## src/rtl/vxu_pkg.sv

```systemverilog
// Shared definitions for the VXU issue sequencer: default widths, cfg encodings and FSM states.
package vxu_pkg;

  localparam int unsigned CNT_WIDTH_DEF     = 6;
  localparam int unsigned DATA_WIDTH_DEF    = 64;
  localparam int unsigned OPF_WIDTH_DEF     = 64;
  localparam int unsigned GAP_CYCLES_DEF    = 4;
  localparam int unsigned NTT_MAX_OUTST_DEF = 2;

  typedef enum logic [1:0] {
    CFG_EXEC  = 2'b00,
    CFG_VL    = 2'b01,
    CFG_MODQ  = 2'b10,
    CFG_MODIQ = 2'b11
  } cfg_e;

  typedef enum logic [1:0] {
    ST_IDLE  = 2'b00,
    ST_ISSUE = 2'b01,
    ST_RUN   = 2'b10,
    ST_GAP   = 2'b11
  } state_e;

endpackage

```

## src/rtl/vxu_issue_seq_if.sv

```systemverilog
// Decoded-instruction valid/ready channel feeding the VXU issue sequencer.
interface vxu_issue_seq_if
  import vxu_pkg::*;
#(
  parameter int unsigned CNT_WIDTH  = CNT_WIDTH_DEF,
  parameter int unsigned DATA_WIDTH = DATA_WIDTH_DEF,
  parameter int unsigned OPF_WIDTH  = OPF_WIDTH_DEF
);

  logic                  vld;
  logic                  rdy;
  logic [1:0]            cfg;
  logic [CNT_WIDTH:0]    len;
  logic                  is_ntt;
  logic [DATA_WIDTH-1:0] scalar;
  logic [OPF_WIDTH-1:0]  opf;

  modport master (output vld, cfg, len, is_ntt, scalar, opf, input rdy);
  modport slave  (input vld, cfg, len, is_ntt, scalar, opf, output rdy);

endinterface

```

## src/rtl/vxu_issue_seq.sv

```systemverilog
// Issue sequencer: strobes one op to the VXU, streams L element beats, then holds a drain gap.
module vxu_issue_seq
  import vxu_pkg::*;
#(
  parameter int unsigned CNT_WIDTH     = CNT_WIDTH_DEF,
  parameter int unsigned DATA_WIDTH    = DATA_WIDTH_DEF,
  parameter int unsigned OPF_WIDTH     = OPF_WIDTH_DEF,
  parameter int unsigned GAP_CYCLES    = GAP_CYCLES_DEF,
  parameter int unsigned NTT_MAX_OUTST = NTT_MAX_OUTST_DEF
) (
  input  logic                  clk,
  input  logic                  rst,
  vxu_issue_seq_if.slave        inst,
  input  logic [CNT_WIDTH:0]    i_ntt_inst_std_cnt,
  output logic                  o_op_vld,
  output logic [1:0]            o_op_cfg,
  output logic [DATA_WIDTH-1:0] o_scalar_cfg,
  output logic [OPF_WIDTH-1:0]  o_op_opf,
  output logic                  o_comp_vld,
  output logic [CNT_WIDTH-1:0]  o_cnt,
  output logic                  o_busy
);

  localparam int unsigned LEN_W    = CNT_WIDTH + 1;
  localparam int unsigned GAP_W    = (GAP_CYCLES > 1) ? $clog2(GAP_CYCLES) : 1;
  localparam int unsigned GAP_LAST = (GAP_CYCLES > 0) ? GAP_CYCLES - 1 : 0;
  localparam state_e      POST_EXEC = (GAP_CYCLES == 0) ? ST_IDLE : ST_GAP;

  state_e                state_q, state_d;
  cfg_e                  cfg_q;
  logic [DATA_WIDTH-1:0] scalar_q;
  logic [OPF_WIDTH-1:0]  opf_q;
  logic [LEN_W-1:0]      rem_q, rem_d;
  logic [CNT_WIDTH-1:0]  cnt_q, cnt_d;
  logic [GAP_W-1:0]      gap_q, gap_d;
  logic                  op_vld_q, op_vld_d;
  logic                  comp_vld_q, comp_vld_d;
  logic                  busy_q, busy_d;
  logic                  ntt_block_c;
  logic                  accept_c;

  // NTT throttle only gates the handshake; once accepted the instruction runs to completion.
  assign ntt_block_c = (cfg_e'(inst.cfg) == CFG_EXEC) && inst.is_ntt &&
                       (i_ntt_inst_std_cnt >= LEN_W'(NTT_MAX_OUTST));
  assign inst.rdy    = (state_q == ST_IDLE) && !rst && !ntt_block_c;
  assign accept_c    = inst.vld && inst.rdy;

  always_ff @(posedge clk) begin
    if (rst) state_q <= ST_IDLE;
    else     state_q <= state_d;
  end

  always_comb begin
    state_d = state_q;
    unique case (state_q)
      ST_IDLE:  if (accept_c) state_d = ST_ISSUE;
      ST_ISSUE: begin
        if (cfg_q != CFG_EXEC)   state_d = ST_IDLE;
        else if (rem_q == '0)    state_d = POST_EXEC;
        else                     state_d = ST_RUN;
      end
      ST_RUN:   if (rem_q == LEN_W'(1)) state_d = POST_EXEC;
      ST_GAP:   if (gap_q == GAP_W'(GAP_LAST)) state_d = ST_IDLE;
      default:  state_d = ST_IDLE;
    endcase
  end

  // rem_q is the termination count; o_cnt is free to wrap when L == 2**CNT_WIDTH.
  always_comb begin
    rem_d = rem_q;
    cnt_d = '0;
    gap_d = '0;
    if (accept_c)                rem_d = inst.len;
    else if (state_q == ST_RUN)  rem_d = rem_q - LEN_W'(1);
    if ((state_d == ST_RUN) && (state_q == ST_RUN)) cnt_d = cnt_q + CNT_WIDTH'(1);
    if ((state_d == ST_GAP) && (state_q == ST_GAP)) gap_d = gap_q + GAP_W'(1);
  end

  always_comb begin
    op_vld_d   = 1'b0;
    comp_vld_d = 1'b0;
    busy_d     = 1'b0;
    op_vld_d   = (state_d == ST_ISSUE);
    comp_vld_d = (state_d == ST_RUN);
    busy_d     = (state_d != ST_IDLE);
  end

  always_ff @(posedge clk) begin
    if (rst) begin
      cfg_q      <= CFG_EXEC;
      scalar_q   <= '0;
      opf_q      <= '0;
      rem_q      <= '0;
      cnt_q      <= '0;
      gap_q      <= '0;
      op_vld_q   <= 1'b0;
      comp_vld_q <= 1'b0;
      busy_q     <= 1'b0;
    end else begin
      if (accept_c) begin
        cfg_q    <= cfg_e'(inst.cfg);
        scalar_q <= inst.scalar;
        opf_q    <= inst.opf;
      end
      rem_q      <= rem_d;
      cnt_q      <= cnt_d;
      gap_q      <= gap_d;
      op_vld_q   <= op_vld_d;
      comp_vld_q <= comp_vld_d;
      busy_q     <= busy_d;
    end
  end

  assign o_op_vld     = op_vld_q;
  assign o_op_cfg     = cfg_q;
  assign o_scalar_cfg = scalar_q;
  assign o_op_opf     = opf_q;
  assign o_comp_vld   = comp_vld_q;
  assign o_cnt        = cnt_q;
  assign o_busy       = busy_q;

endmodule

```

## src/flat_wrapper.sv

```systemverilog
// flat-port wrapper written by rule: the top's interface ports become plain ports
module vxu_issue_seq_flat import vxu_pkg::*;
#(
  parameter int unsigned CNT_WIDTH     = CNT_WIDTH_DEF,
  parameter int unsigned DATA_WIDTH    = DATA_WIDTH_DEF,
  parameter int unsigned OPF_WIDTH     = OPF_WIDTH_DEF,
  parameter int unsigned GAP_CYCLES    = GAP_CYCLES_DEF,
  parameter int unsigned NTT_MAX_OUTST = NTT_MAX_OUTST_DEF
)
  (clk, rst, i_ntt_inst_std_cnt, o_op_vld, o_op_cfg, o_scalar_cfg, o_op_opf, o_comp_vld, o_cnt, o_busy, inst_vld, inst_cfg, inst_len, inst_is_ntt, inst_scalar, inst_opf, inst_rdy);
  vxu_issue_seq_if #(.CNT_WIDTH(CNT_WIDTH), .DATA_WIDTH(DATA_WIDTH), .OPF_WIDTH(OPF_WIDTH)) inst_i ();
  input  logic clk;
  input  logic rst;
  input  logic [CNT_WIDTH:0] i_ntt_inst_std_cnt;
  output logic o_op_vld;
  output logic [1:0] o_op_cfg;
  output logic [DATA_WIDTH-1:0] o_scalar_cfg;
  output logic [OPF_WIDTH-1:0] o_op_opf;
  output logic o_comp_vld;
  output logic [CNT_WIDTH-1:0] o_cnt;
  output logic o_busy;
  input wire logic [$bits(inst_i.vld)-1:0] inst_vld;
  input wire logic [$bits(inst_i.cfg)-1:0] inst_cfg;
  input wire logic [$bits(inst_i.len)-1:0] inst_len;
  input wire logic [$bits(inst_i.is_ntt)-1:0] inst_is_ntt;
  input wire logic [$bits(inst_i.scalar)-1:0] inst_scalar;
  input wire logic [$bits(inst_i.opf)-1:0] inst_opf;
  output wire logic [$bits(inst_i.rdy)-1:0] inst_rdy;
  assign inst_i.vld = inst_vld;
  assign inst_i.cfg = inst_cfg;
  assign inst_i.len = inst_len;
  assign inst_i.is_ntt = inst_is_ntt;
  assign inst_i.scalar = inst_scalar;
  assign inst_i.opf = inst_opf;
  assign inst_rdy = inst_i.rdy;
  vxu_issue_seq #(.CNT_WIDTH(CNT_WIDTH), .DATA_WIDTH(DATA_WIDTH), .OPF_WIDTH(OPF_WIDTH), .GAP_CYCLES(GAP_CYCLES), .NTT_MAX_OUTST(NTT_MAX_OUTST)) u_core (.clk(clk), .rst(rst), .inst(inst_i), .i_ntt_inst_std_cnt(i_ntt_inst_std_cnt), .o_op_vld(o_op_vld), .o_op_cfg(o_op_cfg), .o_scalar_cfg(o_scalar_cfg), .o_op_opf(o_op_opf), .o_comp_vld(o_comp_vld), .o_cnt(o_cnt), .o_busy(o_busy));
endmodule
```

## config.mk

```make
export PLATFORM = ihp-sg13g2
export DESIGN_NAME = vxu_issue_seq_flat
export DESIGN_NICKNAME = d
export VERILOG_FILES = /design/src/rtl/vxu_pkg.sv /design/src/rtl/vxu_issue_seq_if.sv /design/src/rtl/vxu_issue_seq.sv /design/src/flat_wrapper.sv
export SDC_FILE = /design/constraint.sdc
export NUM_CORES = 1
export LEC_CHECK = 0
export ABC_AREA = 1
export BUFFER_PORTS_ARGS = -buffer_cell sg13g2_buf_2
export CAP_MARGIN = 20
export CORE_UTILIZATION = 50
export DETAILED_ROUTE_END_ITERATION = 6
export PLACE_DENSITY = 0.82
export SYNTH_ARGS = -nofsm -noshare
export SYNTH_HDL_FRONTEND = slang
export SYNTH_SLANG_ARGS = --single-unit
```

## constraint.sdc

```tcl
create_clock -name clk -period 2 [get_ports clk]
set_clock_uncertainty 0.05 [all_clocks]
set_input_delay 0.2 -clock clk [delete_from_list [all_inputs] [get_ports clk]]
set_output_delay 0.2 -clock clk [all_outputs]
set_load 0.05 [all_outputs]
```

== Word level (Yosys, flattened, before mapping) ==
Cells that the tools add are included.
Word-level totals
  logic and storage cells: 49
  input port bits: 148
  register bits after elaboration: 150
  output and inout port bits: 140
Operators by class
  multiplexer cells: 8
  order comparisons: 1
  add/sub/neg operators: 3
  eq/ne operators: 8
  reductions and logical operators: 17
  bitwise gates (word level): 2
Operators by type and width (count)
  7-bit two-way mux: 2
  2-bit equality test (second input constant): 5
  2-bit two-way mux: 4
  2-bit one-hot mux with 4 select lines: 1
  7-bit by 1-bit equality test with 1-bit output (second input constant): 1
  7-bit by 2-bit greater-or-equal comparator with 1-bit output (second input constant): 1
  1-bit logical AND: 7
  7-bit logical NOT: 1
  7-bit by 1-bit subtractor with 7-bit output (second input constant): 1
  6-bit by 1-bit adder with 6-bit output (second input constant): 1
  2-bit nonzero test: 3
  2-bit by 1-bit equality test with 1-bit output (second input constant): 2
  2-bit logical NOT: 2
  2-bit OR reduction: 2
  2-bit by 1-bit adder with 2-bit output (second input constant): 1
  1-bit logical NOT: 2
  1-bit NOT: 2
  1-bit two-way mux: 1

== Longest topological paths before layout ==
Gate-level depths: netlist of run 1.
  word-level depth: 12
  gate-level depth with buffers: 9
  depth with buffers taken out: 9

== Worst setup path after synthesis of run 1 ==
Ideal clock, no wire load.
  path kind: input port to flip-flop
  start: input port i_ntt_inst_std_cnt[4]
  end: register u_core.cfg_q[0] (netlist: u_core.o_op_cfg[0])
  path slack: 0.921 ns
  path buffers: 3
  required time: 1.827 ns
  setup time: 0.123 ns
  stages: 9
  data arrival time: 0.905 ns
  cell sequence: nor2_1 -> nand3_1 -> nand2_2 -> nand3_1 -> buf_8 -> buf_16 -> buf_8 -> o21ai_1 -> a21oi_1
Between the ends
  longest elaborated chain between the ends: 5
Ends and longest elaborated chain
  start: declaration: RTL line flat_wrapper.sv:14  | input logic [CNT_WIDTH:0] i_ntt_inst_std_cnt;
  7-bit by 2-bit greater-or-equal comparator with 1-bit output: RTL line vxu_issue_seq.sv:44  | (i_ntt_inst_std_cnt >= LEN_W'(NTT_MAX_OUTST));
  1-bit logical AND: RTL line vxu_issue_seq.sv:43  | assign ntt_block_c = (cfg_e'(inst.cfg) == CFG_EXEC) && inst.is_ntt &&
  1-bit logical NOT: RTL line vxu_issue_seq.sv:45  | assign inst.rdy = (state_q == ST_IDLE) && !rst && !ntt_block_c;
  1-bit logical AND: RTL line vxu_issue_seq.sv:45
  1-bit logical AND: RTL line vxu_issue_seq.sv:46  | assign accept_c = inst.vld && inst.rdy;
  end signal: assignment: RTL line vxu_issue_seq.sv:101  | cfg_q <= cfg_e'(inst.cfg);
  end: declaration: RTL line vxu_issue_seq.sv:30  | cfg_e cfg_q;
No other way between the ends.
A chain may end at the register's enable or synchronous reset.

== Worst setup path after layout of run 1 ==
  start: input port rst
  end: register u_core.scalar_q[20] (netlist: u_core.o_scalar_cfg[20])
Between the ends
  longest elaborated chain between the ends: 4
Ends and longest elaborated chain
  start: declaration: RTL line flat_wrapper.sv:13  | input logic rst;
  1-bit logical NOT: RTL line vxu_issue_seq.sv:45
  1-bit logical AND (2 in series): RTL line vxu_issue_seq.sv:45
  1-bit logical AND: RTL line vxu_issue_seq.sv:46
  end signal: assignment: RTL line vxu_issue_seq.sv:102  | scalar_q <= inst.scalar;
  end: declaration: RTL line vxu_issue_seq.sv:31  | logic [DATA_WIDTH-1:0] scalar_q;
Several ways; a longest one is shown, not always the timed one.

==> results by group, run 1 <==
Worst setup path
  – Crit Path Max Fanout: 8
  – Setup slack, reg-to-reg: about 440 ps
  – Most frequent CP cell: buf_1
  – Reg2Reg Depth: 8
  – Data required, critical path: 2180 ps
  – Reg-to-reg endpoint: u_core.o_scalar_cfg[20]$_SDFFE_PP0P_
  – Crit-path slowest cell: dlygate4sd3_1
  – Largest delay share family, worst path: buffers and inverters
  – Cell Chain, Critical Path: dlygate4sd3_1, buf_2, nor3_2, nand3_1, buf_8, buf_1, buf_1, buf_1, o21ai_1, a21oi_1
  – Crit end category: register
  – Critical path class: primary input to register
  – Worst stage delay on the critical path: 380 ps
  – Worst r2r src: u_core.state_q[1]$_SDFF_PP0_
  – Crit. Startpoint: rst
  – Critical Path Source Type: primary input
  – Critical Path AT: approximately 1800 ps
  – CP Buf/Inv Count: 6

Layout
  – Final Net Count: between 1,000 and 1,500
  – Finished Cell Area: roughly 19,000 um2
  – Share of cells above drive strength 1: 0.2541
  – Fin util: 0.8179
  – Syn-to-layout area delta: 58.85%
  – Register area: 7348 um2
  – Fillcell total: 799
  – N_diodes: 0
  – Multi-input logic area: between 3000 and 4000 um2

Yosys
  – Mux cell area share after synthesis: 0
  – Seq cells post-synth: 150
  – Post-synth cell types: 24
  – Post-synthesis xor/xnor area fraction: 0.006013
  – Post-synth top cells: dfrbpq_1 (150), inv_1 (142), o21ai_1 (135)
  – Main combinational cell family by area after synthesis: compound AO/OA/AOI/OAI gates
  – Dominant cells by area after synthesis: dfrbpq_1 (61%), o21ai_1 (10%), a21oi_1 (10%)
  – Compound-Gate Fraction of Synth Area: 0.2032
  – Post-Syn Area: ~12,000 um2
  – Seq/Total Area, Yosys: 0.6088
  – Syn. warnings: 1
  – Yosys top cell area share: 0.6088
  – Most used DFF post-synth: dfrbpq_1
  – Simple logic cell fraction of the synthesized area: 0.05878
  – Synth Area per Inst: 17.27 um2
  – Cells after synthesis: 699
  – Top-count cell post-synth: dfrbpq_1
  – Synth area leader: dfrbpq_1

Floorplan
  – IO Pins: 288
  – Die X-Extent: 190.4 um
  – Core area: 23,440 um2
  – DIE AREA: 36,240 um2
  – Tap cell count: 0
  – Die Y: 190.4 um
  – Rows: 40
  – Initial core utilization: 0.5149

Power
  – Total power: 9163 uW
  – Total power per unit cell area: about 480 nW/um2
  – VDD IR-drop max: 0.004046 V
  – Leak pwr: 0.4618 uW

Timing
  – Slew headroom: 0.8942
  – Final hold slack: 19.00 ps
  – Hold Violations, Final: 0
  – Max-fanout violation count: 1
  – Final min period: 1658 ps
  – Setup_tns: 0 ps
  – Final worst-path cycle share: 0.8291
  – Least-Margin Pin Slew: 265.3 ps
  – Final Slew Violations: 0
  – Final setup vio count: 0
  – Fmax: ~600 MHz
  – RSZ-0062 raised after global routing: no

Placement
  – Placed Area: between 15,000 and 20,000 um2
  – Placer Congestion: 0.5803
  – DP Wirelength: 22,400 um
  – I/O Buffers: 286

CTS
  – Root buffer cell: buf_8
  – # Post-CTS Setup Buffers: 0
  – Clock sinks: 150
  – Total CTS buffers: 49
  – CTS tree: done
  – Max Buffers Root-to-Sink: 3
  – Worst skew pair latency: between 300 and 400 ps
  – Register clock-pin slew on the reported worst setup and hold paths: 30 ps
  – H-tree depth: 5

Routing
  – Number of remaining DRC errors: 0
  – Via density per instance: roughly 5.4
  – DR pass1 iterations: 5
  – Vias: 7,325
  – Routed Antenna Nets: 0
  – Final Routed Wirelength: ~36,000 um
  – Initial DRC count: 588
  – WL/cell: 26.42 um

Min path
  – Hold_sp: inst_opf[33]
  – WHS Endpoint: u_core.o_op_opf[33]$_SDFFE_PP0P_
  – Hold-critical path depth: 3
  – Hold WC Path Type: primary input to register

Global routing
  – Initial antenna violation count: 0
  – Gr usage total: 0.1292
  – First-pass GRT wire length: 52,700 um
  – Largest net degree at the start of global routing: 17
  – Vias in the first global route: 7,062
  – GR Overflow Total: 0

Status
  – Failing checks: fanout limit
  – Status: finished, violations left

Run
  – Max_cap viols: 0
[layout by cell type, fill, tap and decap left out, types with 2 or more instances in the layout]
cell,netlist,final
buf_2,2,289
inv_1,142,152
dfrbpq_1,150,150
tiehi,1,150
o21ai_1,135,135
a21oi_1,134,134
dlygate4sd3_1,0,119
buf_1,15,80
buf_8,14,34
nor2_1,27,27
nand2_1,20,20
buf_16,1,16
nor2b_1,14,14
nand3_1,7,7
nand4_1,5,5
nor3_1,4,4
nand2_2,3,3
xor2_1,3,3
and2_1,2,2
xnor2_1,2,2
[per-stage QoR]
stage / std cells / setup slack (ps)
2_1_floorplan: 848 / 921.4
5_1_grt: 1350 / 279.5
4_1_cts: 1350 / 477.6
3_3_place_gp: 1172 / 459.3
6_report: 1350 / 341.7
3_5_place_dp: 1172 / 443.5
[tightest hold or removal path, cell delays in order]
cell	delay, ps
buf_2	60
o21ai_1	70
a21oi_1	40
[final cells by class]
| cell class | instances | share of cell area |
|---|---|---|
| clock buffers | 49 | 0.07845 |
| clock inverters | 10 | 0.002839 |
| inverters | 142 | 0.04031 |
| multi-input cells | 360 | 0.1687 |
| flip-flops and latches | 150 | 0.3833 |
| tie cells | 150 | 0.05678 |
| repair buffers | 489 | 0.2696 |
[worst max path at each step]
stage,depth (start not counted),end
after detailed placement,10,u_core.o_scalar_cfg[20]$_SDFFE_PP0P_
after CTS,10,u_core.o_scalar_cfg[10]$_SDFFE_PP0P_
after global routing,10,u_core.o_scalar_cfg[20]$_SDFFE_PP0P_
after global placement,10,u_core.o_scalar_cfg[15]$_SDFFE_PP0P_
final,10,u_core.o_scalar_cfg[20]$_SDFFE_PP0P_
after floorplan,9,u_core.o_op_cfg[0]$_SDFFE_PP0P_
[metal layers]
metal	global-route usage	vias to the layer above	routed length (um)
Metal2	0.3679	3441	20220
Metal5	0	-	2
Metal3	0.1680	354	13170
Metal4	0.004178	2	2274
Metal1	-	3528	-
[state kept, by name, summed over array words and instances, names as in the netlist, 2 cells and up]
name / count
u_core.rem_q: 7
u_core.o_cnt: 6
u_core.o_scalar_cfg: 64
u_core.state_q: 2
u_core.o_op_opf: 64
u_core.o_op_cfg: 2
u_core.gap_q: 2
[report_power, final]
group	switching [uW]	internal, uW	total, uW
registers	90.3	4370	4460
logic	807	452	1260
clock network	1060	2380	3440
[what timing repair did]
item,in CTS,in global routing
hold buffers,119,0
gates resized for setup,0,0
endpoints found under the hold margin,119,0
[cell families after synthesis]
kind of cell	count (synthesis)
AOI/OAI and AO/OA	270
DFF	150
xor gates and xnor gates	5
other	1
and+or+nand+nor	85
buffers and inverters	188
(Power assumes the default switching activity.)
==> inputs of run 2 (changes only) <==
Clock period 2 ns to 1.6 ns, I/O delays scaled along.
==> run 2 against run 1 <==
  * The run still ends with fanout limit unresolved
  * Utilization increased by 1.4 points
  * Critical path type unchanged
  * Critical path depth unchanged
  * Cell count increased by 1.3%
==> results by group, run 2 (synthesized netlist as in run 1, its figures left out) <==
Layout
  – Most frequent cells in the layout: buf_2 (299), inv_1 (152), dfrbpq_1 (150), tiehi (150), o21ai_1 (135) (was buf_2 (289), inv_1 (152), dfrbpq_1 (150), tiehi (150), o21ai_1 (135))
  – Share of cells above drive strength 1: 0.2617 (was 0.2541)
  – Final Net Count: 1,508 (was 1,490)
  – N_diodes: 0 (unchanged)
  – Commonest non-fill, non-tap cell in the layout: buf_2 (unchanged)
  – Syn-to-layout area delta: 61.52% (was 58.85%)

Floorplan
  – IO Pins: 288 (unchanged)
  – Initial core utilization: 0.5149 (unchanged)
  – Die Y: 190.4 um (unchanged)
  – Tap cell count: 0 (unchanged)
  – Rows: 40 (unchanged)
  – DIE AREA: 36,240 um2 (unchanged)
  – Core area: 23,440 um2 (unchanged)
  – Die X-Extent: 190.4 um (unchanged)

Routing
  – Routed Antenna Nets: 0 (unchanged)
  – DR pass1 iterations: 5 (unchanged)
  – Final Routed Wirelength: 37,040 um (was 35,670 um)
  – Number of remaining DRC errors: 0 (unchanged)
  – Uppermost layer routed: Metal5 (unchanged)
  – Metal3 routed WL: 13,260 um (was 13,170 um)
  – Initial DRC count: 711 (was 588)
  – WL/cell: 27.07 um (was 26.42 um)
  – WL Metal2: 20,530 um (was 20,220 um)
  – Wire length on Metal4: 3186 um (was 2274 um)
  – Vias: 7,414 (was 7,325)
  – Via density per instance: 5.420 (was 5.426)

CTS
  – Total CTS buffers: 49 (unchanged)
  – CTS tree: done (unchanged)
  – H-tree depth: 5 (unchanged)
  – Root buffer cell: buf_8 (unchanged)
  – Worst skew pair latency: 370 ps (was 360 ps)
  – Clock sinks: 150 (unchanged)
  – Max Buffers Root-to-Sink: 3 (unchanged)
  – Register clock-pin slew on the reported worst setup and hold paths: 30 ps (about the same)

Timing
  – Final worst-path cycle share: 0.9139
  – Final Slew Violations: 0 (unchanged)
  – RSZ-0062 raised after global routing: no (unchanged)
  – Final hold slack: 32.65 ps (was 19.00 ps)
  – Hold Violations, Final: 0 (unchanged)
  – Final min period: 1462 ps
  – Least-Margin Pin Slew: 260.9 ps (was 265.3 ps)
  – Setup_tns: 0 ps (unchanged)
  – Slew headroom: 0.8960 (was 0.8942)
  – Fmax: roughly 680 MHz
  – Final setup vio count: 0 (unchanged)
  – Max-fanout violation count: 1 (unchanged)

Min path
  – Hold_sp: inst_len[5] (was inst_opf[33])
  – Hold-critical path depth: 5 (was 3)
  – WHS Endpoint: u_core.rem_q[5]$_SDFFE_PP0P_ (was u_core.o_op_opf[33]$_SDFFE_PP0P_)
  – Hold WC Path Type: primary input to register (unchanged)

Worst setup path
  – Most frequent CP cell: buf_1 (unchanged)
  – Critical path class: primary input to register (unchanged)
  – Critical Path AT: 1650 ps (was 1840 ps)
  – CP Buf/Inv Count: 5 (was 6)
  – Cell Chain, Critical Path: dlygate4sd3_1, buf_2, nor3_1, nand2_2, nand3_1, buf_4, buf_1, buf_1, o21ai_1, a21oi_1 (was dlygate4sd3_1, buf_2, nor3_2, nand3_1, buf_8, buf_1, buf_1, buf_1, o21ai_1, a21oi_1)
  – Data required, critical path: 1790 ps (was 2180 ps)
  – Crit-path slowest cell: dlygate4sd3_1 (unchanged)
  – Crit Path Max Fanout: 7 (was 8)
  – Reg-to-reg endpoint: u_core.o_op_opf[58]$_SDFFE_PP0P_ (was u_core.o_scalar_cfg[20]$_SDFFE_PP0P_)
  – Critical Path Source Type: primary input (unchanged)
  – Setup slack, reg-to-reg: 280 ps (was 440 ps)
  – Worst stage delay on the critical path: 370 ps (was 380 ps)
  – Largest delay share family, worst path: buffers and inverters (unchanged)
  – Worst r2r src: u_core.state_q[1]$_SDFF_PP0_ (unchanged)
  – Reg2Reg Depth: 7 (was 8)
  – Crit end category: register (unchanged)

Global routing
  – Largest net degree at the start of global routing: 17 (unchanged)
  – First-pass GRT wire length: 54,210 um (was 52,700 um)
  – Vias in the first global route: 7,158 (was 7,062)
  – Gr usage total: 0.1335 (was 0.1292)
  – GR Overflow Total: 0 (unchanged)
  – Initial antenna violation count: 0 (unchanged)

Placement
  – DP Wirelength: 22,370 um (was 22,400 um)
  – Placer Congestion: 0.5836 (was 0.5803)
  – I/O Buffers: 286 (unchanged)

Power
  – Combinational share of power: 0.140 (was 0.137)
  – Sw Share: 0.2157 (was 0.2137)
  – Sequential fraction of design power: 0.484 (was 0.487)
  – Sw Pwr: 2486 uW (was 1958 uW)
  – Leak pwr: 0.4541 uW (was 0.4618 uW)
  – VDD IR-drop max: 0.01198 V (was 0.004046 V)
  – Total power per unit cell area: 591.1 nW/um2 (was 477.9 nW/um2)
  – P_int: 9036 uW (was 7204 uW)
  – Clock Power Share: 0.376 (about the same)

Run
  – Max_cap viols: 0 (unchanged)

Status
  – Status: finished, violations left (unchanged)
  – Failing checks: fanout limit (unchanged)
run 2: stage by stage:
step	cells	area, um2	setup slack, ps	power, uW	util
finish	1368	19490	137.8	11520	0.8316
global route	1368	19490	24.62	11860	0.8316
CTS	1365	19450	51.36	11420	0.8298
detailed placement	1173	15720	48.15	6928	0.6707
global placement	1172	15710	177.2	6893	0.6704
floorplan	848	13150	531.6	6496	-
run 2: worst max-delay path by stage:
stage / to / startpoint / slack (ps) / cells after the start
finish: u_core.o_op_opf[58]$_SDFFE_PP0P_ / inst_cfg[0] / 140 / 10
detailed placement: u_core.o_op_opf[25]$_SDFFE_PP0P_ / inst_cfg[1] / 50 / 10
global route: u_core.o_op_opf[57]$_SDFFE_PP0P_ / inst_cfg[0] / 20 / 10
CTS: u_core.o_op_opf[25]$_SDFFE_PP0P_ / inst_cfg[1] / 50 / 11
global placement: u_core.o_scalar_cfg[7]$_SDFFE_PP0P_ / inst_cfg[1] / 180 / 9
floorplan: u_core.o_op_cfg[0]$_SDFFE_PP0P_ / u_core.state_q[1]$_SDFF_PP0_ / 530 / 7
run 2: power groups by stage:
stage / logic (uW) / clock network (uW) / registers, uW
final: 1610 / 4330 / 5570
after global routing: 1720 / 4550 / 5590
after CTS: 1540 / 4320 / 5560
after detailed placement: 1330 / 0 / 5600
after global placement: 1300 / 0 / 5590
after floorplan: 474 / 0 / 6020
run 2: worst register-to-register path, delay by kind of cell (launching register included):
kind,cells,stage delay [ps]
flops,1,210
compound gates,2,240
buf+inv,3,440
simple gates,2,260
run 2: routing by layer:
layer | track usage | vias to the layer above
Metal4 | 0.01573 | 4
Metal3 | 0.1681 | 384
Metal1 | - | 3561
Metal5 | 0.0006784 | -
Metal2 | 0.3750 | 3465
run 2: what timing repair did:
action | CTS | global route
hold buffers | 133 | 1
resized for setup | 0 | 6
endpoints found under the setup margin | 0 | 34
setup buffers | 0 | 2
hold endpoints to repair | 135 | 1
run 2: cell type report:
type / count / area [um2]
clock inverter: 10 / 54.43
timing repair buffer: 507 / 5490
multi-input combinational: 360 / 3235
tie: 150 / 1089
inverter: 142 / 772.9
fill: 746 / 3948
sequential: 150 / 7348
clock buffer: 49 / 1504
